This run uses the ASAP7 PDK with modified .lib files. The gates' delay, capacitance and power values were changed, so the results differ from those of the original ASAP7. The other PDK files (.lef, .gds, wire RC) are unchanged.

File: src/rtl/photon_state_serializer.sv
// photon_state_serializer
// Captures the 8x8-byte Photon permutation state in one parallel transfer and
// streams it out one byte per beat over a valid/ready interface. One state is
// buffered; a new state may load on the same edge that the last byte leaves,
// so back-to-back states stream without a bubble.

module photon_state_serializer #(
    parameter int COLUMN_MAJOR = 0
) (
    input  logic       clock,
    input  logic       reset,
    input  logic       io_in_valid,
    output logic       io_in_ready,
    input  logic [7:0] io_state_0_0,
    input  logic [7:0] io_state_0_1,
    input  logic [7:0] io_state_0_2,
    input  logic [7:0] io_state_0_3,
    input  logic [7:0] io_state_0_4,
    input  logic [7:0] io_state_0_5,
    input  logic [7:0] io_state_0_6,
    input  logic [7:0] io_state_0_7,
    input  logic [7:0] io_state_1_0,
    input  logic [7:0] io_state_1_1,
    input  logic [7:0] io_state_1_2,
    input  logic [7:0] io_state_1_3,
    input  logic [7:0] io_state_1_4,
    input  logic [7:0] io_state_1_5,
    input  logic [7:0] io_state_1_6,
    input  logic [7:0] io_state_1_7,
    input  logic [7:0] io_state_2_0,
    input  logic [7:0] io_state_2_1,
    input  logic [7:0] io_state_2_2,
    input  logic [7:0] io_state_2_3,
    input  logic [7:0] io_state_2_4,
    input  logic [7:0] io_state_2_5,
    input  logic [7:0] io_state_2_6,
    input  logic [7:0] io_state_2_7,
    input  logic [7:0] io_state_3_0,
    input  logic [7:0] io_state_3_1,
    input  logic [7:0] io_state_3_2,
    input  logic [7:0] io_state_3_3,
    input  logic [7:0] io_state_3_4,
    input  logic [7:0] io_state_3_5,
    input  logic [7:0] io_state_3_6,
    input  logic [7:0] io_state_3_7,
    input  logic [7:0] io_state_4_0,
    input  logic [7:0] io_state_4_1,
    input  logic [7:0] io_state_4_2,
    input  logic [7:0] io_state_4_3,
    input  logic [7:0] io_state_4_4,
    input  logic [7:0] io_state_4_5,
    input  logic [7:0] io_state_4_6,
    input  logic [7:0] io_state_4_7,
    input  logic [7:0] io_state_5_0,
    input  logic [7:0] io_state_5_1,
    input  logic [7:0] io_state_5_2,
    input  logic [7:0] io_state_5_3,
    input  logic [7:0] io_state_5_4,
    input  logic [7:0] io_state_5_5,
    input  logic [7:0] io_state_5_6,
    input  logic [7:0] io_state_5_7,
    input  logic [7:0] io_state_6_0,
    input  logic [7:0] io_state_6_1,
    input  logic [7:0] io_state_6_2,
    input  logic [7:0] io_state_6_3,
    input  logic [7:0] io_state_6_4,
    input  logic [7:0] io_state_6_5,
    input  logic [7:0] io_state_6_6,
    input  logic [7:0] io_state_6_7,
    input  logic [7:0] io_state_7_0,
    input  logic [7:0] io_state_7_1,
    input  logic [7:0] io_state_7_2,
    input  logic [7:0] io_state_7_3,
    input  logic [7:0] io_state_7_4,
    input  logic [7:0] io_state_7_5,
    input  logic [7:0] io_state_7_6,
    input  logic [7:0] io_state_7_7,
    output logic       io_out_valid,
    input  logic       io_out_ready,
    output logic [7:0] io_out_bits,
    output logic [5:0] io_out_index,
    output logic       io_out_last
);

    typedef enum logic [0:0] {
        ST_IDLE = 1'b0,
        ST_SEND = 1'b1
    } state_e;

    // Byte k of the buffer holds state[r][c] with k = 8*r + c.
    logic [7:0] in_byte_s [64];
    logic [7:0] buf_q     [64];
    logic [7:0] buf_d     [64];
    state_e     state_q;
    state_e     state_d;
    logic [5:0] idx_q;
    logic [5:0] idx_d;
    logic       in_ready_s;
    logic       in_fire_s;
    logic       out_valid_s;
    logic       out_fire_s;
    logic [5:0] rd_addr_s;

    assign in_byte_s[6'd0]  = io_state_0_0;
    assign in_byte_s[6'd1]  = io_state_0_1;
    assign in_byte_s[6'd2]  = io_state_0_2;
    assign in_byte_s[6'd3]  = io_state_0_3;
    assign in_byte_s[6'd4]  = io_state_0_4;
    assign in_byte_s[6'd5]  = io_state_0_5;
    assign in_byte_s[6'd6]  = io_state_0_6;
    assign in_byte_s[6'd7]  = io_state_0_7;
    assign in_byte_s[6'd8]  = io_state_1_0;
    assign in_byte_s[6'd9]  = io_state_1_1;
    assign in_byte_s[6'd10] = io_state_1_2;
    assign in_byte_s[6'd11] = io_state_1_3;
    assign in_byte_s[6'd12] = io_state_1_4;
    assign in_byte_s[6'd13] = io_state_1_5;
    assign in_byte_s[6'd14] = io_state_1_6;
    assign in_byte_s[6'd15] = io_state_1_7;
    assign in_byte_s[6'd16] = io_state_2_0;
    assign in_byte_s[6'd17] = io_state_2_1;
    assign in_byte_s[6'd18] = io_state_2_2;
    assign in_byte_s[6'd19] = io_state_2_3;
    assign in_byte_s[6'd20] = io_state_2_4;
    assign in_byte_s[6'd21] = io_state_2_5;
    assign in_byte_s[6'd22] = io_state_2_6;
    assign in_byte_s[6'd23] = io_state_2_7;
    assign in_byte_s[6'd24] = io_state_3_0;
    assign in_byte_s[6'd25] = io_state_3_1;
    assign in_byte_s[6'd26] = io_state_3_2;
    assign in_byte_s[6'd27] = io_state_3_3;
    assign in_byte_s[6'd28] = io_state_3_4;
    assign in_byte_s[6'd29] = io_state_3_5;
    assign in_byte_s[6'd30] = io_state_3_6;
    assign in_byte_s[6'd31] = io_state_3_7;
    assign in_byte_s[6'd32] = io_state_4_0;
    assign in_byte_s[6'd33] = io_state_4_1;
    assign in_byte_s[6'd34] = io_state_4_2;
    assign in_byte_s[6'd35] = io_state_4_3;
    assign in_byte_s[6'd36] = io_state_4_4;
    assign in_byte_s[6'd37] = io_state_4_5;
    assign in_byte_s[6'd38] = io_state_4_6;
    assign in_byte_s[6'd39] = io_state_4_7;
    assign in_byte_s[6'd40] = io_state_5_0;
    assign in_byte_s[6'd41] = io_state_5_1;
    assign in_byte_s[6'd42] = io_state_5_2;
    assign in_byte_s[6'd43] = io_state_5_3;
    assign in_byte_s[6'd44] = io_state_5_4;
    assign in_byte_s[6'd45] = io_state_5_5;
    assign in_byte_s[6'd46] = io_state_5_6;
    assign in_byte_s[6'd47] = io_state_5_7;
    assign in_byte_s[6'd48] = io_state_6_0;
    assign in_byte_s[6'd49] = io_state_6_1;
    assign in_byte_s[6'd50] = io_state_6_2;
    assign in_byte_s[6'd51] = io_state_6_3;
    assign in_byte_s[6'd52] = io_state_6_4;
    assign in_byte_s[6'd53] = io_state_6_5;
    assign in_byte_s[6'd54] = io_state_6_6;
    assign in_byte_s[6'd55] = io_state_6_7;
    assign in_byte_s[6'd56] = io_state_7_0;
    assign in_byte_s[6'd57] = io_state_7_1;
    assign in_byte_s[6'd58] = io_state_7_2;
    assign in_byte_s[6'd59] = io_state_7_3;
    assign in_byte_s[6'd60] = io_state_7_4;
    assign in_byte_s[6'd61] = io_state_7_5;
    assign in_byte_s[6'd62] = io_state_7_6;
    assign in_byte_s[6'd63] = io_state_7_7;

    // Input readiness: idle, or on the final beat as it is being accepted,
    // which is what lets a new state follow the old one without a gap.
    always_comb begin
        in_ready_s = 1'b0;
        case (state_q)
            ST_IDLE: in_ready_s = 1'b1;
            ST_SEND: in_ready_s = (idx_q == 6'd63) && io_out_ready;
            default: in_ready_s = 1'b0;
        endcase
    end

    assign in_fire_s   = io_in_valid && in_ready_s;
    assign out_valid_s = (state_q == ST_SEND);
    assign out_fire_s  = out_valid_s && io_out_ready;

    // Next-state logic: a load takes priority (it also covers the final beat
    // leaving); otherwise an accepted beat advances or ends the stream.
    always_comb begin
        state_d = state_q;
        idx_d   = idx_q;
        buf_d   = buf_q;
        if (in_fire_s) begin
            for (int k = 0; k < 64; k++) begin
                buf_d[k] = in_byte_s[k];
            end
            idx_d   = 6'd0;
            state_d = ST_SEND;
        end else if (out_fire_s) begin
            if (idx_q == 6'd63) begin
                state_d = ST_IDLE;
            end else begin
                idx_d = idx_q + 6'd1;
            end
        end else begin
            state_d = state_q;
        end
    end

    // State, beat counter and buffer registers; reset discards any stream.
    always_ff @(posedge clock or posedge reset) begin
        if (reset) begin
            state_q <= ST_IDLE;
            idx_q   <= 6'd0;
            for (int k = 0; k < 64; k++) begin
                buf_q[k] <= 8'h00;
            end
        end else begin
            state_q <= state_d;
            idx_q   <= idx_d;
            for (int k = 0; k < 64; k++) begin
                buf_q[k] <= buf_d[k];
            end
        end
    end

    // Read address: row-major walks the buffer linearly, column-major swaps
    // the row and column fields of the beat counter.
    always_comb begin
        rd_addr_s = idx_q;
        if (COLUMN_MAJOR != 0) begin
            rd_addr_s = {idx_q[2:0], idx_q[5:3]};
        end else begin
            rd_addr_s = idx_q;
        end
    end

    assign io_in_ready  = in_ready_s;
    assign io_out_valid = out_valid_s;
    assign io_out_index = idx_q;
    assign io_out_last  = out_valid_s && (idx_q == 6'd63);
    assign io_out_bits  = buf_q[rd_addr_s];

endmodule

File: config.mk
export PLATFORM = asap7
export DESIGN_NAME = photon_state_serializer
export DESIGN_NICKNAME = d
export VERILOG_FILES = /design/src/rtl/photon_state_serializer.sv
export SDC_FILE = /design/constraint.sdc
export NUM_CORES = 1
export LEC_CHECK = 0
export BUFFER_PORTS_ARGS = -buffer_cell BUFx4_ASAP7_75t_R
export CORE_MARGIN = 1
export CORE_UTILIZATION = 60
export CORNER = WC
export DETAILED_ROUTE_END_ITERATION = 10
export MAX_ROUTING_LAYER = M5
export PLACE_DENSITY_LB_ADDON = 0.2
export SLEW_MARGIN = 20
export SYNTH_ARGS = -nofsm -noshare
export SYNTH_HDL_FRONTEND = slang
export SYNTH_SLANG_ARGS = --single-unit
export WC_NLDM_LIB_FILES = /design/modified/asap7sc7p5t_AO_RVT_SS_nldm_211120.lib /design/modified/asap7sc7p5t_INVBUF_RVT_SS_nldm_220122.lib /design/modified/asap7sc7p5t_OA_RVT_SS_nldm_211120.lib /design/modified/asap7sc7p5t_SIMPLE_RVT_SS_nldm_211120.lib /design/modified/asap7sc7p5t_SEQ_RVT_SS_nldm_220123.lib
File: constraint.sdc
# times in ps, capacitances in fF
create_clock -name clock -period 3230 [get_ports clock]
set_clock_uncertainty 10 [all_clocks]
set_input_delay 161.5 -clock clock [delete_from_list [all_inputs] [get_ports clock]]
set_output_delay 161.5 -clock clock [all_outputs]
set_load 2 [all_outputs]
File: asap7_excerpts/config.mk
# Excerpt of asap7/config.mk
# A value set with ?= is a default, which the design's own settings replace.
export DONT_USE_CELLS          = *x1p*_ASAP7* *xp*_ASAP7*
export DONT_USE_CELLS          += SDF* ICG*
export IO_PLACER_H             ?= M4
export IO_PLACER_V             ?= M5
export PLACE_DENSITY ?= 0.60
export MIN_ROUTING_LAYER       ?= M2
export MIN_CLK_ROUTING_LAYER   ?= M4
export MAX_ROUTING_LAYER       ?= M7
File: asap7_excerpts/tech.lef
# Excerpt of asap7/lef/asap7_tech_1x_201209.lef
LAYER M1
  TYPE ROUTING ;
  DIRECTION VERTICAL ;
  PITCH 0.036 ;
  WIDTH 0.018 ;
END M1
LAYER M2
  TYPE ROUTING ;
  DIRECTION HORIZONTAL ;
  WIDTH 0.018 ;
  PITCH 0.045 0.036 ;
END M2
LAYER M3
  TYPE ROUTING ;
  DIRECTION VERTICAL ;
  PITCH 0.036 ;
  WIDTH 0.018 ;
END M3
LAYER M4
  TYPE ROUTING ;
  DIRECTION HORIZONTAL ;
  PITCH 0.048 ;
  WIDTH 0.024 ;
END M4
LAYER M5
  TYPE ROUTING ;
  DIRECTION VERTICAL ;
  PITCH 0.048 ;
  WIDTH 0.024 ;
END M5
LAYER M6
  TYPE ROUTING ;
  DIRECTION HORIZONTAL ;
  PITCH 0.064 ;
  WIDTH 0.032 ;
END M6
LAYER M7
  TYPE ROUTING ;
  DIRECTION VERTICAL ;
  PITCH 0.064 ;
  WIDTH 0.032 ;
  TYPE ROUTING ;
  DIRECTION VERTICAL ;
END M7
# Excerpt of asap7/lef/asap7sc7p5t_28_R_1x_220121a.lef
SITE asap7sc7p5t
  CLASS CORE ;
  SIZE 0.054 BY 0.270 ;
END asap7sc7p5t
File: asap7_excerpts/setRC.tcl
# Excerpt of asap7/setRC.tcl
# Resistance in kohm and capacitance in fF, per um of wire. Final timing uses extracted values instead.
set_layer_rc -layer M2 -resistance 4.62311E-02 -capacitance 1.84542E-01
set_layer_rc -layer M3 -resistance 3.63251E-02 -capacitance 1.53955E-01
set_layer_rc -layer M4 -resistance 2.03083E-02 -capacitance 1.89434E-01
set_layer_rc -layer M5 -resistance 1.93005E-02 -capacitance 1.71593E-01
set_layer_rc -layer M6 -resistance 1.18619E-02 -capacitance 1.76146E-01
set_layer_rc -layer M7 -resistance 1.25311E-02 -capacitance 1.47030E-01
set_wire_rc -signal -resistance 3.23151E-02 -capacitance 1.73323E-01
set_wire_rc -clock -resistance 5.13971E-02 -capacitance 1.44549E-01
File: asap7_excerpts/modified/cells.lib
/* modified .lib (not the original values) */
/* Excerpt of the modified library that the flow read. It holds, for a selection of cell families,
   the type with the most total area after synthesis of the first run. It also covers part of the
   worst setup path after layout of the first run. Delay tables are given for some arcs of that
   path, cut to the rows and columns near its slews and loads. Of an arc's conditions, only those
   that set its delay on the path are kept. The other tables are samples, cut to their first index
   points. Units and nominal conditions, the same in each file, are given once. Everything else is
   left out. */
/* /design/modified/asap7sc7p5t_AO_RVT_SS_nldm_211120.lib (modified) */
library (asap7sc7p5t_AO_RVT_SS_nldm_211120) {
  delay_model : table_lookup;
  capacitive_load_unit (1,ff);
  leakage_power_unit : "1pW";
  time_unit : "1ps";
  voltage_unit : "1V";
  input_threshold_pct_fall : 50;
  input_threshold_pct_rise : 50;
  nom_voltage : 0.63;
  output_threshold_pct_fall : 50;
  output_threshold_pct_rise : 50;
  slew_lower_threshold_pct_fall : 10;
  slew_lower_threshold_pct_rise : 10;
  slew_upper_threshold_pct_fall : 90;
  slew_upper_threshold_pct_rise : 90;
  lu_table_template (delay_template_7x7_x1) {
    variable_1 : input_net_transition;
    variable_2 : total_output_net_capacitance;
  }
  cell (AO21x1_ASAP7_75t_R) {
    area : 0.08748;
    leakage_power () {
      value : 2265.71;
    }
    pin (Y) {
      direction : output;
      function : "(A1 * A2) + (B)";
      timing () {
        related_pin : "A1";
        timing_sense : positive_unate;
        timing_type : combinational;
        cell_fall (delay_template_7x7_x1) {
          index_1 ("20, 40, 80");
          index_2 ("0.72, 1.44, 2.88");
          values ( \
            "30.2165, 34.3237, 41.3909", \
            "35.5456, 39.6786, 46.7533", \
            "43.4371, 47.757, 55.0136" \
          );
        }
      }
    }
    pin (A1) {
      direction : input;
      capacitance : 0.637987;
      rise_capacitance : 0.637987;
      fall_capacitance : 0.628754;
    }
    pin (A2) {
      direction : input;
      capacitance : 0.655032;
      rise_capacitance : 0.654737;
      fall_capacitance : 0.655032;
    }
    pin (B) {
      direction : input;
      capacitance : 0.656135;
      rise_capacitance : 0.651423;
      fall_capacitance : 0.656135;
    }
  }
}
/* /design/modified/asap7sc7p5t_INVBUF_RVT_SS_nldm_220122.lib (modified) */
library (asap7sc7p5t_INVBUF_RVT_SS_nldm_211120) {
  lu_table_template (delay_template_7x7_x1) {
    variable_1 : input_net_transition;
    variable_2 : total_output_net_capacitance;
  }
  cell (BUFx2_ASAP7_75t_R) {
    area : 0.0729;
    leakage_power () {
      value : 4394.15;
    }
    pin (Y) {
      direction : output;
      function : "A";
    }
    pin (A) {
      direction : input;
      capacitance : 0.54702;
      rise_capacitance : 0.54702;
      fall_capacitance : 0.546885;
    }
  }
  cell (BUFx5_ASAP7_75t_R) {
    area : 0.11664;
    pin (Y) {
      direction : output;
      function : "A";
      timing () {
        related_pin : "A";
        timing_sense : positive_unate;
        timing_type : combinational;
        cell_rise (delay_template_7x7_x1) {
          index_1 ("40, 80, 160, 320");
          index_2 ("11.52, 23.04, 46.08, 92.16");
          values ( \
            "45.1295, 57.7318, 82.7172, 132.074", \
            "55.4862, 68.2244, 93.0397, 142.348", \
            "70.0632, 82.8713, 107.744, 157.176", \
            "90.0558, 103.322, 128.251, 177.504" \
          );
        }
      }
    }
    pin (A) {
      direction : input;
      capacitance : 0.634515;
      rise_capacitance : 0.634468;
      fall_capacitance : 0.634515;
    }
  }
  cell (INVx1_ASAP7_75t_R) {
    area : 0.04374;
    leakage_power () {
      value : 1562.82;
    }
    pin (Y) {
      direction : output;
      function : "!A";
      timing () {
        related_pin : "A";
        timing_sense : negative_unate;
        timing_type : combinational;
        cell_rise (delay_template_7x7_x1) {
          index_1 ("5, 10, 20");
          index_2 ("0.72, 1.44");
          values ( \
            "7.2533, 10.675", \
            "8.54502, 11.9903", \
            "11.1033, 14.621" \
          );
        }
      }
    }
    pin (A) {
      direction : input;
      capacitance : 0.590341;
      rise_capacitance : 0.590341;
      fall_capacitance : 0.589674;
    }
  }
}
/* /design/modified/asap7sc7p5t_OA_RVT_SS_nldm_211120.lib (modified) */
library (asap7sc7p5t_OA_RVT_SS_nldm_211120) {
  lu_table_template (delay_template_7x7_x1) {
    variable_1 : input_net_transition;
    variable_2 : total_output_net_capacitance;
  }
  power_lut_template (power_template_7x7_x1) {
    variable_1 : input_transition_time;
    variable_2 : total_output_net_capacitance;
  }
  cell (OA211x2_ASAP7_75t_R) {
    area : 0.11664;
    pin (Y) {
      direction : output;
      function : "(A1 * B * C) + (A2 * B * C)";
      timing () {
        related_pin : "B";
        timing_sense : positive_unate;
        timing_type : combinational;
        when : "(A1 * A2 * C)";
        cell_fall (delay_template_7x7_x1) {
          index_1 ("10, 20, 40, 80");
          index_2 ("1.44, 2.88");
          values ( \
            "54.3689, 60.5942", \
            "57.5715, 63.7942", \
            "64.5959, 70.8144", \
            "79.7972, 85.8514" \
          );
        }
      }
    }
    pin (A1) {
      direction : input;
      capacitance : 0.561122;
      rise_capacitance : 0.558067;
      fall_capacitance : 0.561122;
    }
    pin (A2) {
      direction : input;
      capacitance : 0.59694;
      rise_capacitance : 0.59694;
      fall_capacitance : 0.596382;
    }
    pin (B) {
      direction : input;
      capacitance : 0.452528;
      rise_capacitance : 0.452528;
      fall_capacitance : 0.446319;
    }
    pin (C) {
      direction : input;
      capacitance : 0.465193;
      rise_capacitance : 0.465193;
      fall_capacitance : 0.456654;
    }
  }
  cell (OA21x2_ASAP7_75t_R) {
    area : 0.10206;
    leakage_power () {
      value : 6413.9;
    }
    pin (Y) {
      direction : output;
      function : "(A1 * B) + (A2 * B)";
      timing () {
        related_pin : "A2";
        timing_sense : positive_unate;
        timing_type : combinational;
        cell_fall (delay_template_7x7_x1) {
          index_1 ("20, 40");
          index_2 ("1.44, 2.88, 5.76");
          values ( \
            "40.2472, 45.5464, 54.2292", \
            "46.4492, 51.7218, 60.1648" \
          );
        }
      }
      internal_power () {
        related_pin : "B";
        when : "(!A1 * A2)";
        rise_power (power_template_7x7_x1) {
          index_1 ("5, 10, 20");
          index_2 ("1.44, 2.88, 5.76");
          values ( \
            "0.0839689, 0.0876576, 0.0910943", \
            "0.0827941, 0.0863528, 0.0898487", \
            "0.0808097, 0.0840324, 0.0875234" \
          );
        }
      }
    }
    pin (A1) {
      direction : input;
      capacitance : 0.636126;
      rise_capacitance : 0.63033;
      fall_capacitance : 0.636126;
    }
    pin (A2) {
      direction : input;
      capacitance : 0.673226;
      rise_capacitance : 0.673226;
      fall_capacitance : 0.67226;
    }
    pin (B) {
      direction : input;
      capacitance : 0.659194;
      rise_capacitance : 0.659194;
      fall_capacitance : 0.651678;
    }
  }
}
/* /design/modified/asap7sc7p5t_SIMPLE_RVT_SS_nldm_211120.lib (modified) */
library (asap7sc7p5t_SIMPLE_RVT_SS_nldm_211120) {
  lu_table_template (delay_template_7x7_x1) {
    variable_1 : input_net_transition;
    variable_2 : total_output_net_capacitance;
  }
  power_lut_template (power_template_7x7_x1) {
    variable_1 : input_transition_time;
    variable_2 : total_output_net_capacitance;
  }
  cell (AND2x2_ASAP7_75t_R) {
    area : 0.08748;
    leakage_power () {
      value : 4720.18;
    }
    pin (Y) {
      direction : output;
      function : "(A * B)";
      timing () {
        related_pin : "A";
        timing_sense : positive_unate;
        timing_type : combinational;
        cell_rise (delay_template_7x7_x1) {
          index_1 ("5, 10, 20");
          index_2 ("1.44, 2.88");
          values ( \
            "20.3988, 24.4889", \
            "21.4267, 25.5149", \
            "23.3151, 27.3905" \
          );
        }
      }
    }
    pin (A) {
      direction : input;
      capacitance : 0.465396;
      rise_capacitance : 0.465396;
      fall_capacitance : 0.45464;
    }
    pin (B) {
      direction : input;
      capacitance : 0.510004;
      rise_capacitance : 0.509484;
      fall_capacitance : 0.510004;
    }
  }
  cell (NAND2x1_ASAP7_75t_R) {
    area : 0.08748;
    leakage_power () {
      value : 1876.62;
    }
    pin (Y) {
      direction : output;
      function : "(!A) + (!B)";
      timing () {
        related_pin : "A";
        timing_sense : negative_unate;
        timing_type : combinational;
        cell_fall (delay_template_7x7_x1) {
          index_1 ("160, 320");
          index_2 ("0.72, 1.44, 2.88");
          values ( \
            "23.9617, 30.4091, 40.4336", \
            "27.9533, 37.3512, 51.7393" \
          );
        }
      }
      internal_power () {
        related_pin : "B";
        rise_power (power_template_7x7_x1) {
          index_1 ("5, 10, 20");
          index_2 ("0.72, 1.44, 2.88");
          values ( \
            "0.116125, 0.119758, 0.1224", \
            "0.111356, 0.115904, 0.119054", \
            "0.107653, 0.110106, 0.114698" \
          );
        }
      }
    }
    pin (A) {
      direction : input;
      capacitance : 1.05438;
      rise_capacitance : 1.05438;
      fall_capacitance : 1.01736;
    }
    pin (B) {
      direction : input;
      capacitance : 1.05387;
      rise_capacitance : 1.05376;
      fall_capacitance : 1.05387;
    }
  }
  cell (NOR2x1_ASAP7_75t_R) {
    area : 0.08748;
    leakage_power () {
      value : 3462.48;
    }
    pin (Y) {
      direction : output;
      function : "(!A * !B)";
      timing () {
        related_pin : "A";
        timing_sense : negative_unate;
        timing_type : combinational;
        cell_rise (delay_template_7x7_x1) {
          index_1 ("5, 10");
          index_2 ("0.72, 1.44");
          values ( \
            "13.6658, 18.2229", \
            "15.2653, 19.8562" \
          );
        }
      }
    }
    pin (A) {
      direction : input;
      capacitance : 0.874391;
      rise_capacitance : 0.849176;
      fall_capacitance : 0.874391;
    }
    pin (B) {
      direction : input;
      capacitance : 0.888758;
      rise_capacitance : 0.888758;
      fall_capacitance : 0.887156;
    }
  }
  cell (OR4x1_ASAP7_75t_R) {
    area : 0.10206;
    leakage_power () {
      value : 1952.28;
    }
    pin (Y) {
      direction : output;
      function : "(A) + (B) + (C) + (D)";
      timing () {
        related_pin : "B";
        timing_sense : positive_unate;
        timing_type : combinational;
        cell_fall (delay_template_7x7_x1) {
          index_1 ("10, 20, 40");
          index_2 ("1.44, 2.88");
          values ( \
            "61.9942, 72.2863", \
            "63.8217, 74.1121", \
            "67.8896, 78.2046" \
          );
        }
      }
    }
    pin (A) {
      direction : input;
      capacitance : 0.504129;
      rise_capacitance : 0.504129;
      fall_capacitance : 0.501565;
    }
    pin (B) {
      direction : input;
      capacitance : 0.463991;
      rise_capacitance : 0.458168;
      fall_capacitance : 0.463991;
    }
    pin (C) {
      direction : input;
      capacitance : 0.460326;
      rise_capacitance : 0.453132;
      fall_capacitance : 0.460326;
    }
    pin (D) {
      direction : input;
      capacitance : 0.477701;
      rise_capacitance : 0.468915;
      fall_capacitance : 0.477701;
    }
  }
  cell (TIEHIx1_ASAP7_75t_R) {
    area : 0.04374;
    leakage_power () {
      value : 1.51222;
    }
    pin (H) {
      direction : output;
      function : "1";
    }
  }
  cell (XNOR2x2_ASAP7_75t_R) {
    area : 0.16038;
    leakage_power () {
      value : 5346.33;
    }
    pin (Y) {
      direction : output;
      function : "(A * B) + (!A * !B)";
      timing () {
        related_pin : "A";
        timing_sense : positive_unate;
        timing_type : combinational;
        when : "B";
        cell_rise (delay_template_7x7_x1) {
          index_1 ("5, 10");
          index_2 ("1.44, 2.88, 5.76");
          values ( \
            "23.8472, 28.2482, 35.8523", \
            "24.8368, 29.2394, 36.8443" \
          );
        }
      }
    }
    pin (A) {
      direction : input;
      capacitance : 0.902191;
      rise_capacitance : 0.901377;
      fall_capacitance : 0.902191;
    }
    pin (B) {
      direction : input;
      capacitance : 0.858791;
      rise_capacitance : 0.858791;
      fall_capacitance : 0.773648;
    }
  }
}
/* /design/modified/asap7sc7p5t_SEQ_RVT_SS_nldm_220123.lib (modified) */
library (asap7sc7p5t_SEQ_RVT_SS_nldm_220123) {
  lu_table_template (delay_template_7x7) {
    variable_1 : input_net_transition;
    variable_2 : total_output_net_capacitance;
  }
  power_lut_template (passive_power_template_7x1) {
    variable_1 : input_transition_time;
  }
  cell (DFFASRHQNx1_ASAP7_75t_R) {
    area : 0.37908;
    leakage_power () {
      value : 5526.06;
    }
    pin (QN) {
      direction : output;
      function : "IQN";
      timing () {
        related_pin : "CLK";
        timing_sense : non_unate;
        timing_type : rising_edge;
        cell_rise (delay_template_7x7) {
          index_1 ("20, 40");
          index_2 ("2.88, 5.76");
          values ( \
            "91.3184, 111.178", \
            "97.4764, 117.343" \
          );
        }
      }
    }
    pin (CLK) {
      direction : input;
      capacitance : 0.507759;
      rise_capacitance : 0.507759;
      fall_capacitance : 0.507073;
      internal_power () {
        when : "(!D * !RESETN * !SETN * !QN)";
        rise_power (passive_power_template_7x1) {
          index_1 ("5, 10, 20");
          values ( \
            "0.193164, 0.191733, 0.189467" \
          );
        }
      }
    }
    pin (D) {
      direction : input;
      capacitance : 0.617539;
      rise_capacitance : 0.617539;
      fall_capacitance : 0.610381;
    }
    pin (RESETN) {
      direction : input;
      capacitance : 0.823709;
      rise_capacitance : 0.823709;
      fall_capacitance : 0.820247;
    }
    pin (SETN) {
      direction : input;
      capacitance : 1.2009;
      rise_capacitance : 1.2009;
      fall_capacitance : 1.2003;
    }
    ff (IQN,IQNN) {
      clear : "!SETN";
      clocked_on : "CLK";
      next_state : "!D";
      preset : "!RESETN";
    }
  }
}
The following results are with the modified .lib, not the original.
---- Cells and area after synthesis of the first run, for the excerpt's cell types ----
instances and area
  cell type         number  total area (um^2)
  DFFASRHQNx1       519     196.743
  OA21x2            544     55.521
  NAND2x1           525     45.927
  OA211x2           239     27.877
  AO21x1            247     21.608
  BUFx2             177     12.903
  INVx1             215     9.404
  OR4x1             56      5.715
  AND2x2            30      2.624
  XNOR2x2           2       0.321
  NOR2x1            1       0.087
  TIEHIx1           1       0.044
  other types (14)  139     16.053
  all cells         2,695   394.826

---- Cell delays on the worst setup path of the routed design of the first run ----
With extracted wires. A load is pins plus wire; the timer also models wire resistance, so a delay can differ from the table's value at that load.
launch
  kind .................................... register to output
  clock arrival at the launching flip-flop .. 121.5 ps
arcs
  cell type    arc      edge in and out  wire delay to the input (ps)  input transition (ps)  fanout  load capacitance (fF)  cell delay (ps)  output arrival (ps)
  DFFASRHQNx1  CLK->QN  rise->rise       0.0                           21.5                   2       5.60                   110.5            231.9
  BUFx6f       A->Y     rise->rise       0.2                           89.8                   106     97.87                  105.6            337.7
  BUFx5        A->Y     rise->rise       22.7                          231.8                  25      25.00                  89.7             450.2
  BUFx5        A->Y     rise->rise       1.7                           76.5                   64      58.18                  99.0             550.9
  NAND2x1      A->Y     rise->fall       11.3                          160.2                  1       0.64                   23.3             585.5
  OA211x2      B->Y     fall->fall       0.1                           24.4                   1       0.85                   56.5             642.1
  OA21x2       A2->Y    fall->fall       0.1                           26.6                   1       0.63                   39.3             681.5
  OR4x1        B->Y     fall->fall       0.1                           14.6                   1       1.69                   64.5             746.0
  AO21x1       A1->Y    fall->fall       0.2                           36.3                   1       1.98                   41.2             787.5
  OA211x2      B->Y     fall->fall       0.4                           25.2                   1       0.87                   56.9             844.8
  BUFx4        A->Y     fall->fall       0.1                           21.2                   1       3.73                   38.7             883.6
at the end point
  arrival time ............................ 884.6 ps
  required time ........................... 3,058.5 ps
  path slack .............................. 2,173.9 ps

The following results are with the modified .lib, not the original.
==> impl_metrics.json, run 1 <==
{
  "worst-endpoint-arrival_ps": 885,
  "ys_ff_latch": 519,
  "syn_area_um2": 394.8,
  "fin_cells": 3876,
  "drc": 0,
  "yosys_warnings": 1,
  "die_w_um": 27.65,
  "drive_above_1_share_pct": 41.54,
  "seq_area_frac_synth_pct": 49.83,
  "cts_htree_levels": 1,
  "synth_top_flop_cell": "DFFASRHQNx1",
  "regArea_um2": 196.7,
  "hold_viol_final": 0,
  "hpwlAfterDp_um": 7630,
  "placementRows": 94,
  "worstPathMaxFanout": 106,
  "route.layer.m2.wl_um": 3259,
  "endpoint_kind": "primary output",
  "design_area_um2": 488.7,
  "finalMaxSlewViolations": 0,
  "core_area_um2": 649.6,
  "via_per_inst": 7.884,
  "die_y_um": 27.65,
  "use_m3_pct": 32.85,
  "post_drt_wl_per_cell_um": 2.824,
  "portBuffers": 532,
  "maxCapViolations": 0,
  "hp-class": "input pin to asynchronous set/reset pin",
  "grt.total_usage_pct": 21.71,
  "routed_wl_um": 10940,
  "final-setup-viol-count": 0,
  "critPathTopFamily": "buffers and inverters",
  "period_minus_slack_ps": 1056,
  "most-common-layout-cells": "OA21x2 (544), BUFx4 (531), NAND2x1 (524)",
  "ios": 533,
  "fillCellCount": 3161,
  "relSlewSlack_pct": 16.18,
  "status": "completed",
  "critPathBufInv": 4,
  "grt_busiest_layer": "M2",
  "holdBufCountCts": 0,
  "grt_pass1_wl_um": 15960,
  "dpl-instance-area_um2": 463.6,
  "crit_path_top_delay_cell": "DFFASRHQNx1",
  "die_area_um2": 764.6,
  "ctsRootBufferMaster": "BUFx8",
  "dp.cells": 3784,
  "final_nets": 4135,
  "m4_length_um": 1895,
  "fmax_mhz": 946.9,
  "synthDistinctLibCells": 26,
  "syn_to_final_growth_pct": 23.77,
  "drtIter0Drc": 1020,
  "synth.avg_cell_area_um2": 0.1465,
  "rsz0062_at_grt": "no",
  "post-route-period-util_pct": 32.70,
  "critPathMaxStageDelay_ps": 110,
  "netlist_instances": 2695,
  "peakVddDrop_mv": 0.8986,
  "grt_max_degree": 161,
  "path_clk_slew_ps": 23,
  "cp.required_ps": 3059,
  "use_m4_pct": 5.596,
  "first_pass_iters": 5,
  "multiInputGateArea_um2": 169.6,
  "cts_buffers": 29,
  "use_m2_pct": 39.49,
  "insertion_delay_ps": 123,
  "grt_pass1_vias": 26934,
  "timing.setup.tns_ps": 0,
  "worstSetupStartpointType": "flop",
  "p_leak_uw": 10.19,
  "total_power_uw": 727.8,
  "initial_core_util_pct": 60.78,
  "cts_resized": 0,
  "power_density_mw_per_mm2": 1489,
  "worstPathCellList": "BUFx6f > BUFx5 > BUFx5 > NAND2x1 > OA211x2 > OA21x2 > OR4x1 > AO21x1 > OA211x2 > BUFx4",
  "path_class": "flop to primary output",
  "cts_tree": "built",
  "tightest_slew_ps": 268.2,
  "cts.sinks": 519,
  "hold-worst-slack_ps": 47.90,
  "antenna_left": 0,
  "wl_m3_um": 5251,
  "grt_overflow": 0,
  "postCtsSetupBuffers": 0,
  "cts.path.max_buffers": 3,
  "antennaDiodeCount": 0,
  "ys_async_sr_fraction_pct": 100.0,
  "gp_congestion": 0.7045,
  "vias": 30559,
  "final_common_cell": "OA21x2"
}
==> state kept, by name, indices dropped and copies added, names as in the netlist <==
register,count
io_out_valid,1
buf_q,512
io_out_index,6
==> cells by family (layout without fill, tap and decap cells) <==
kind of cell              after synthesis  after routing  share of synthesized area, %
xor gates and xnor gates                2              2                       0.08124
DFF                                   519            519                         49.83
other                                   1            519                       0.01108
and+or+nand+nor                       662            662                         14.95
AOI/OAI and AO/OA                    1061           1061                         27.90
buffers and inverters                 450            877                         7.227
==> layout make-up <==
type	instances	share of cell area [%]
clock inverter	16	0.3670
tie	519	4.646
timing repair buffer	609	14.49
clock buffer	36	2.160
tap	236	1.408
sequential	519	40.26
multi-input combinational	1725	34.70
inverter	216	1.969
==> synth_stat cells (2+ instances only) <==
master | number | area (µm²)
NAND2x1 | 525 | 45.93
BUFx2 | 177 | 12.90
AOI211x1 | 24 | 4.199
OR5x1 | 9 | 1.050
OR2x2 | 26 | 2.274
BUFx3 | 30 | 2.624
OA21x2 | 544 | 55.52
OAI21x1 | 2 | 0.2333
AO21x1 | 247 | 21.61
INVx1 | 215 | 9.404
AND3x1 | 12 | 1.050
OA211x2 | 239 | 27.88
OR4x1 | 56 | 5.715
DFFASRHQNx1 | 519 | 196.7
BUFx6f | 8 | 1.166
AND2x2 | 30 | 2.624
XNOR2x2 | 2 | 0.3208
OR3x1 | 2 | 0.1750
BUFx4f | 18 | 2.100
AO33x2 | 4 | 0.5832
==> report_power, final <==
part           internal, µW  leakage [µW]  switching [µW]  total [µW]
Clock                  43.1         0.584            59.1         103
Combinational           152          7.72             193         353
Sequential              227          1.89            43.2         272
==> path summary, 6_finish.rpt <==
check / start / end / slack, ps / cells past startpoint
min in group clock: io_state_1_0[2] / buf_q[442]$_DFFE_PP0P_ / 67 / 2
hold reg to reg: buf_q[0]$_DFFE_PP0P_ / buf_q[0]$_DFFE_PP0P_ / 82 / 2
setup reg to reg: io_out_index[0]$_DFFE_PP0P_ / buf_q[18]$_DFFE_PP0P_ / 2265 / 12
hold / removal: reset / buf_q[320]$_DFFE_PP0P_ / 48 / 2
max in group asynchronous: reset / buf_q[234]$_DFFE_PP0P_ / 2802 / 7
setup / recovery: io_out_index[0]$_DFFE_PP0P_ / io_out_bits[1] / 2174 / 10
==> worst reg2reg max path, stage delays in order (launching register included) <==
cell	delay (ps)
DFFASRHQNx1	115
INVx8	64
AND5x1	77
AO21x2	125
NAND2x2	115
BUFx5	76
BUFx5	61
BUFx16f	43
BUFx6f	49
BUFx24	40
BUFx24	70
NAND2x1	52
OA21x2	35
==> routing by layer <==
metal / share of wire [%] / up-vias
M1: - / 10475
M2: 30 / 16581
M3: 48 / 3094
M4: 17 / 409
M5: 4.9 / 0
M6: 0 / 0
M7: 0 / -
==> per-stage QoR <==
stage	setup slack, ps	util [%]
5_1_grt	2145	75.22
2_1_floorplan	904.6	-
4_1_cts	2089	73.27
3_5_place_dp	2182	71.36
6_report	2174	75.22
3_3_place_gp	2186	71.36
Power figures use the tool's default switching activity.
==> run 2, diff against run 1 <==
ABC_AREA = 1   (was not set)
CORE_UTILIZATION = 58   (was 60)
clock period = 1000 ps   (was 3230 ps; I/O delays follow)
The following results are with the modified .lib, not the original.
==> impl_metrics.json, run 2 <==
{
  "status": "completed",
  "maxCapViolations": 0,
  "power.share.clock_pct": 13.1,
  "vias": 40412,
  "ys_async_sr_fraction_pct": 100.0,
  "critPathTopFamily": "buffers and inverters",
  "internal_power_uw": 1397,
  "synthXorXnorAreaFrac_pct": 0.03858,
  "synth_top_flop_cell": "DFFASRHQNx1",
  "die_w_um": 28.77,
  "synth_compound_area_share_pct": 22.95,
  "swShare_pct": 48.52,
  "timing.setup.tns_ps": 0,
  "grt_pass1_vias": 32546,
  "most-common-layout-cells": "BUFx2 (1409), NAND2x1 (593), BUFx4 (531)",
  "syn_area_um2": 415.7,
  "cts_resized": 0,
  "hold_viol_final": 0,
  "cts.path.max_buffers": 3,
  "cts_htree_levels": 1,
  "final-setup-viol-count": 0,
  "initial_core_util_pct": 58.78,
  "largest-register": "buf_q",
  "die_area_um2": 827.8,
  "power_frac_seq_pct": 34.7,
  "r2r_end": "buf_q[466]$_DFFE_PP0P_",
  "synth_top_area_share_pct": 47.32,
  "setup_slack_ps": 171.3,
  "antennaDiodeCount": 0,
  "die_y_um": 28.77,
  "post-route-period-util_pct": 82.87,
  "via_per_inst": 7.412,
  "synthDistinctLibCells": 27,
  "p_leak_uw": 13.04,
  "hp-class": "input pin to flop",
  "yosysTopAreaCell": "DFFASRHQNx1",
  "placementRows": 98,
  "cts_tree": "built",
  "first_pass_iters": 7,
  "grt.total_usage_pct": 23.87,
  "worstPathCellList": "INVx4 > AND3x1 > AND3x1 > AO21x2 > AND2x2 > INVx6 > BUFx24 > BUFx24 > BUFx3 > AO21x1",
  "final_nets": 5698,
  "routed_wl_um": 14870,
  "path_class": "flop to flop",
  "worstSetupStartpointType": "flop",
  "reg2reg_depth": 10,
  "ctsRootBufferMaster": "BUFx8",
  "netlist_instances": 2888,
  "gp_congestion": 0.7016,
  "post_drt_wl_per_cell_um": 2.727,
  "peakVddDrop_mv": 3.063,
  "cts_buffers": 30,
  "synth.area.top_cells": "DFFASRHQNx1 (47%), NAND2x1 (12%), OAI21x1 (9.8%)",
  "multiInputGateArea_um2": 191.3,
  "worstPathMaxFanout": 59,
  "seq_area_frac_synth_pct": 47.32,
  "path_depth": 10,
  "regArea_um2": 196.7,
  "min_to": "buf_q[350]$_DFFE_PP0P_",
  "drive_above_1_share_pct": 41.14,
  "synth.avg_cell_area_um2": 0.1440,
  "worst-endpoint-arrival_ps": 933,
  "p_comb_share_pct": 52.2,
  "portBuffers": 532,
  "period_minus_slack_ps": 828.7,
  "pre_cts_slack_ps": 287.0,
  "cp.required_ps": 1104,
  "synthAdderAreaFrac_pct": 0,
  "netlist_top_cells_count": "NAND2x1 (593), DFFASRHQNx1 (519), OAI21x1 (348)",
  "final_common_cell": "BUFx2",
  "ios": 533,
  "synth_comb_area_leader": "simple AND/OR/NAND/NOR gates",
  "yosys_warnings": 1,
  "core_area_um2": 707.3,
  "grt_pass1_wl_um": 19070,
  "tightest_slew_ps": 306.2,
  "finalMaxSlewViolations": 0,
  "path_clk_slew_ps": 25,
  "reg2reg_from": "io_out_index[2]$_DFFE_PP0P_",
  "rsz0062_at_grt": "no",
  "power_density_mw_per_mm2": 4507,
  "relSlewSlack_pct": 4.303,
  "critPathBufInv": 5,
  "cts.sinks": 519,
  "endpoint_kind": "flop",
  "hold_start": "io_state_2_4[6]",
  "hpwlAfterDp_um": 8329,
  "syn_to_final_growth_pct": 46.18,
  "crit_path_top_delay_cell": "AND2x2",
  "drtIter0Drc": 1266,
  "critPathMaxStageDelay_ps": 107,
  "insertion_delay_ps": 128,
  "drc": 0,
  "fillCellCount": 2284,
  "largest_register_ffs": 512,
  "grt_max_degree": 150,
  "rrSetupSlack_ps": 171,
  "hold_depth": 5,
  "fmax_mhz": 1207,
  "synth_simple_gate_area_share_pct": 23.04,
  "grt_overflow": 0,
  "antenna_left": 0,
  "postCtsSetupBuffers": 0,
  "switchingPower_uw": 1329,
  "yosysMostFrequentCell": "NAND2x1",
  "ys_ff_latch": 519
}
## run 2: metal layers
metal	part of all wire, %	vias to the layer above	track usage (%)	wire length, µm
M6	0	0	-	0
M4	19	651	7.069	2892
M3	49	5082	35.90	7272
M7	0	-	-	0
M1	-	13626	-	-
M5	4.8	0	4.078	712
M2	27	21053	43.41	3992
## run 2: through the flow
stage | power, µW | hold slack, ps | area (µm²) | cells | util, %
3_5_place_dp | 2204 | 66.83 | 485.4 | 3981 | 68.63
5_1_grt | 2790 | -3.654 | 607.7 | 5452 | 85.92
2_1_floorplan | 1963 | 49.42 | 438.4 | 3406 | -
3_3_place_gp | 2181 | 66.08 | 485.4 | 3981 | 68.63
4_1_cts | 2599 | -47.89 | 557.9 | 4845 | 78.87
6_report | 2739 | 1.019 | 607.7 | 5452 | 85.92
## run 2: cells by family (layout without fill, tap and decap cells)
kind of cell | after synthesis | in the layout
other | 1 | 519
AND/OR/NAND/NOR | 1046 | 1046
XOR/XNOR | 1 | 1
buffers and inverters | 431 | 2231
flip-flops | 519 | 519
AO/OA/AOI/OAI | 890 | 890
## run 2: timing repair
item / in CTS / in global routing
hold buffers: 808 / 589
hold endpoints to repair: 660 / 262
endpoints found under the setup margin: 0 / 0
## run 2: how the worst max path moves through the flow
stage / start / to
after detailed placement: io_out_index[2]$_DFFE_PP0P_ / buf_q[402]$_DFFE_PP0P_
after global placement: io_out_index[2]$_DFFE_PP0P_ / buf_q[403]$_DFFE_PP0P_
final: io_out_index[2]$_DFFE_PP0P_ / buf_q[466]$_DFFE_PP0P_
after floorplan: reset / buf_q[0]$_DFFE_PP0P_
after CTS: io_out_index[0]$_DFFE_PP0P_ / io_out_bits[5]
after global routing: io_out_index[0]$_DFFE_PP0P_ / io_out_bits[6]
## run 2: final cells by class
cell class                      count  area share [%]
Sequential cell                   519           32.37
Multi-Input combinational cell   1937           31.49
Timing Repair Buffer             1985           27.57
Tie cell                          519           3.736
Clock buffer                       41           1.953
Inverter                          190           1.430
Tap cell                          246           1.180
Clock inverter                     15          0.2735
## run 2: tightest hold or removal path, cell delays in order
cell,delay (ps)
BUFx2,20
BUFx4,30
BUFx2,23
AND3x1,16
AO21x1,23
## run 2: power groups by stage
stage,Combinational [µW],Sequential [µW],Clock [µW]
5_1_grt,1470,957,368
6_report,1430,949,359
3_5_place_dp,1260,942,0
3_3_place_gp,1250,935,0
4_1_cts,1310,934,352
2_1_floorplan,1050,918,0
==> run 3, diff against run 2 <==
CORE_UTILIZATION = 52   (was 58)
clock period = 742 ps   (was 1000 ps; I/O delays follow)
The following results are with the modified .lib, not the original.
==> impl_metrics.json, run 3 (synthesized netlist as in run 2, its figures left out) <==
{
  "status": "complete, but fails checks",
  "failed_checks": "negative hold slack, max-slew violations, negative setup slack",
  "use_m4_pct": 6.964,
  "post-route-period-util_pct": 107.0,
  "setup_slack_ps": -51.89,
  "placementRows": 104,
  "cts_buffers": 30,
  "path_class": "flop to primary output",
  "gp_congestion": 0.7032,
  "hpwlAfterDp_um": 8803,
  "cts.sinks": 519,
  "antenna_left": 0,
  "use_m3_pct": 30.04,
  "vias": 41654,
  "grt_max_degree": 184,
  "drive_above_1_share_pct": 45.52,
  "power_density_mw_per_mm2": 6121,
  "initial_core_util_pct": 52.42,
  "routed_wl_um": 15040,
  "largest-register": "buf_q",
  "final-setup-viol-count": 7,
  "endpoint_kind": "primary output",
  "period_minus_slack_ps": 793.9,
  "grt_overflow": 0,
  "hold_viol_final": 17,
  "dp.cells": 4016,
  "die_y_um": 30.28,
  "finalMaxSlewViolations": 15,
  "pre_cts_slack_ps": 128.7,
  "via_per_inst": 7.080,
  "drtIter0Drc": 1291,
  "crit_path_top_delay_cell": "AOI211x1",
  "crit_top_cell": "NAND2x1",
  "ios": 533,
  "syn_to_final_growth_pct": 53.52,
  "use_m2_pct": 41.26,
  "peakVddDrop_mv": 4.534,
  "worst-endpoint-arrival_ps": 747,
  "die_area_um2": 916.6,
  "hp-class": "input pin to flop",
  "cp.required_ps": 695,
  "tightest_slew_ps": 336.3,
  "first_pass_iters": 4,
  "worstSetupStartpointType": "flop",
  "fin_cells": 5883,
  "critPathMaxStageDelay_ps": 120,
  "die_w_um": 30.28,
  "grt.total_usage_pct": 21.44,
  "antennaDiodeCount": 0,
  "p_leak_uw": 14.25,
  "grt_busiest_layer": "M2",
  "worstPathMaxFanout": 89,
  "cts.path.max_buffers": 3,
  "regArea_um2": 196.7,
  "core_area_um2": 793.0,
  "fillCellCount": 3131,
  "portBuffers": 532,
  "grt_pass1_vias": 31000,
  "drc": 0,
  "most-common-layout-cells": "BUFx2 (1819), NAND2x1 (592), BUFx4 (531)",
  "fmax_mhz": 1260,
  "largest_register_ffs": 512,
  "cts_htree_levels": 1,
  "reg2reg_depth": 11,
  "hold_depth": 3,
  "cts_tree": "built",
  "hold-worst-slack_ps": -45.65,
  "worstPathCellList": "BUFx2 > NOR2x2 > BUFx10 > AOI211x1 > NAND2x1 > NAND2x1 > AOI21x1 > NAND2x1 > AND2x2 > BUFx4",
  "multiInputGateArea_um2": 191.4,
  "total_power_uw": 3906,
  "grt_pass1_wl_um": 18850,
  "insertion_delay_ps": 125,
  "post_drt_wl_per_cell_um": 2.557,
  "final_common_cell": "BUFx2",
  "ctsRootBufferMaster": "BUFx8",
  "relSlewSlack_pct": -5.088,
  "path_clk_slew_ps": 23,
  "maxCapViolations": 0,
  "final_nets": 6114
}
run 3: cell count changes in the layout (fill, tap and decap cells not counted), sizes merged:
cell / delta
BUF: +418
INV: -2
run 3: metal layers:
layer	vias to the layer above	share of wire (%)	wire, µm
M3	4538	48	7257
M2	22148	31	4672
M1	14458	-	-
M5	0	3.6	540
M6	0	0	0
M4	510	17	2570
M7	-	0	0
run 3: layout make-up:
class                      count  area share (%)
timing repair buffer        2401           30.85
sequential                   519           30.83
multi-input combinational   1937           29.99
tie                          519           3.557
clock buffer                  43           1.990
inverter                     190           1.368
tap                          261           1.192
clock inverter                13          0.2239
run 3: metrics by stage:
stage | util [%] | TNS, ps | instance area [µm²]
floorplan | - | 0 | 438.4
global placement | 61.56 | 0 | 488.2
detailed placement | 61.56 | 0 | 488.2
CTS | 70.87 | 0 | 562.0
global route | 80.48 | -337.0 | 638.2
finish | 80.48 | -283.2 | 638.2
run 3: worst max-delay path, delay by kind of cell (launching register included):
| kind | cells | cell delay, ps |
|---|---|---|
| compound gates | 2 | 156 |
| buf+inv | 3 | 139 |
| simple gates | 5 | 114 |
| flops | 1 | 109 |
run 3: repair_timing:
item	CTS	global route
setup buffers	0	1
hold endpoints to repair	629	315
hold buffers	817	982
setup endpoints to repair	7	8
run 3: final timing paths:
check                                            startpoint                endpoint  slack, ps
worst max-delay path            io_out_index[0]$_DFFE_PP0P_          io_out_bits[2]        -52
worst min-delay path                        io_state_1_5[5]  buf_q[405]$_DFFE_PP0P_        -46
worst max register to register  io_out_index[0]$_DFFE_PP0P_  buf_q[479]$_DFFE_PP0P_         67
worst min register to register       buf_q[221]$_DFFE_PP0P_  buf_q[221]$_DFFE_PP0P_         67
max in group asynchronous                             reset   buf_q[88]$_DFFE_PP0P_        465
min in group asynchronous                             reset  buf_q[348]$_DFFE_PP0P_         23
run 3: power by group:
group,total [µW],switching [µW],internal (µW)
logic,2140,1320,806
clock network,494,270,223
registers,1270,263,1010
total,3910,1850,2040
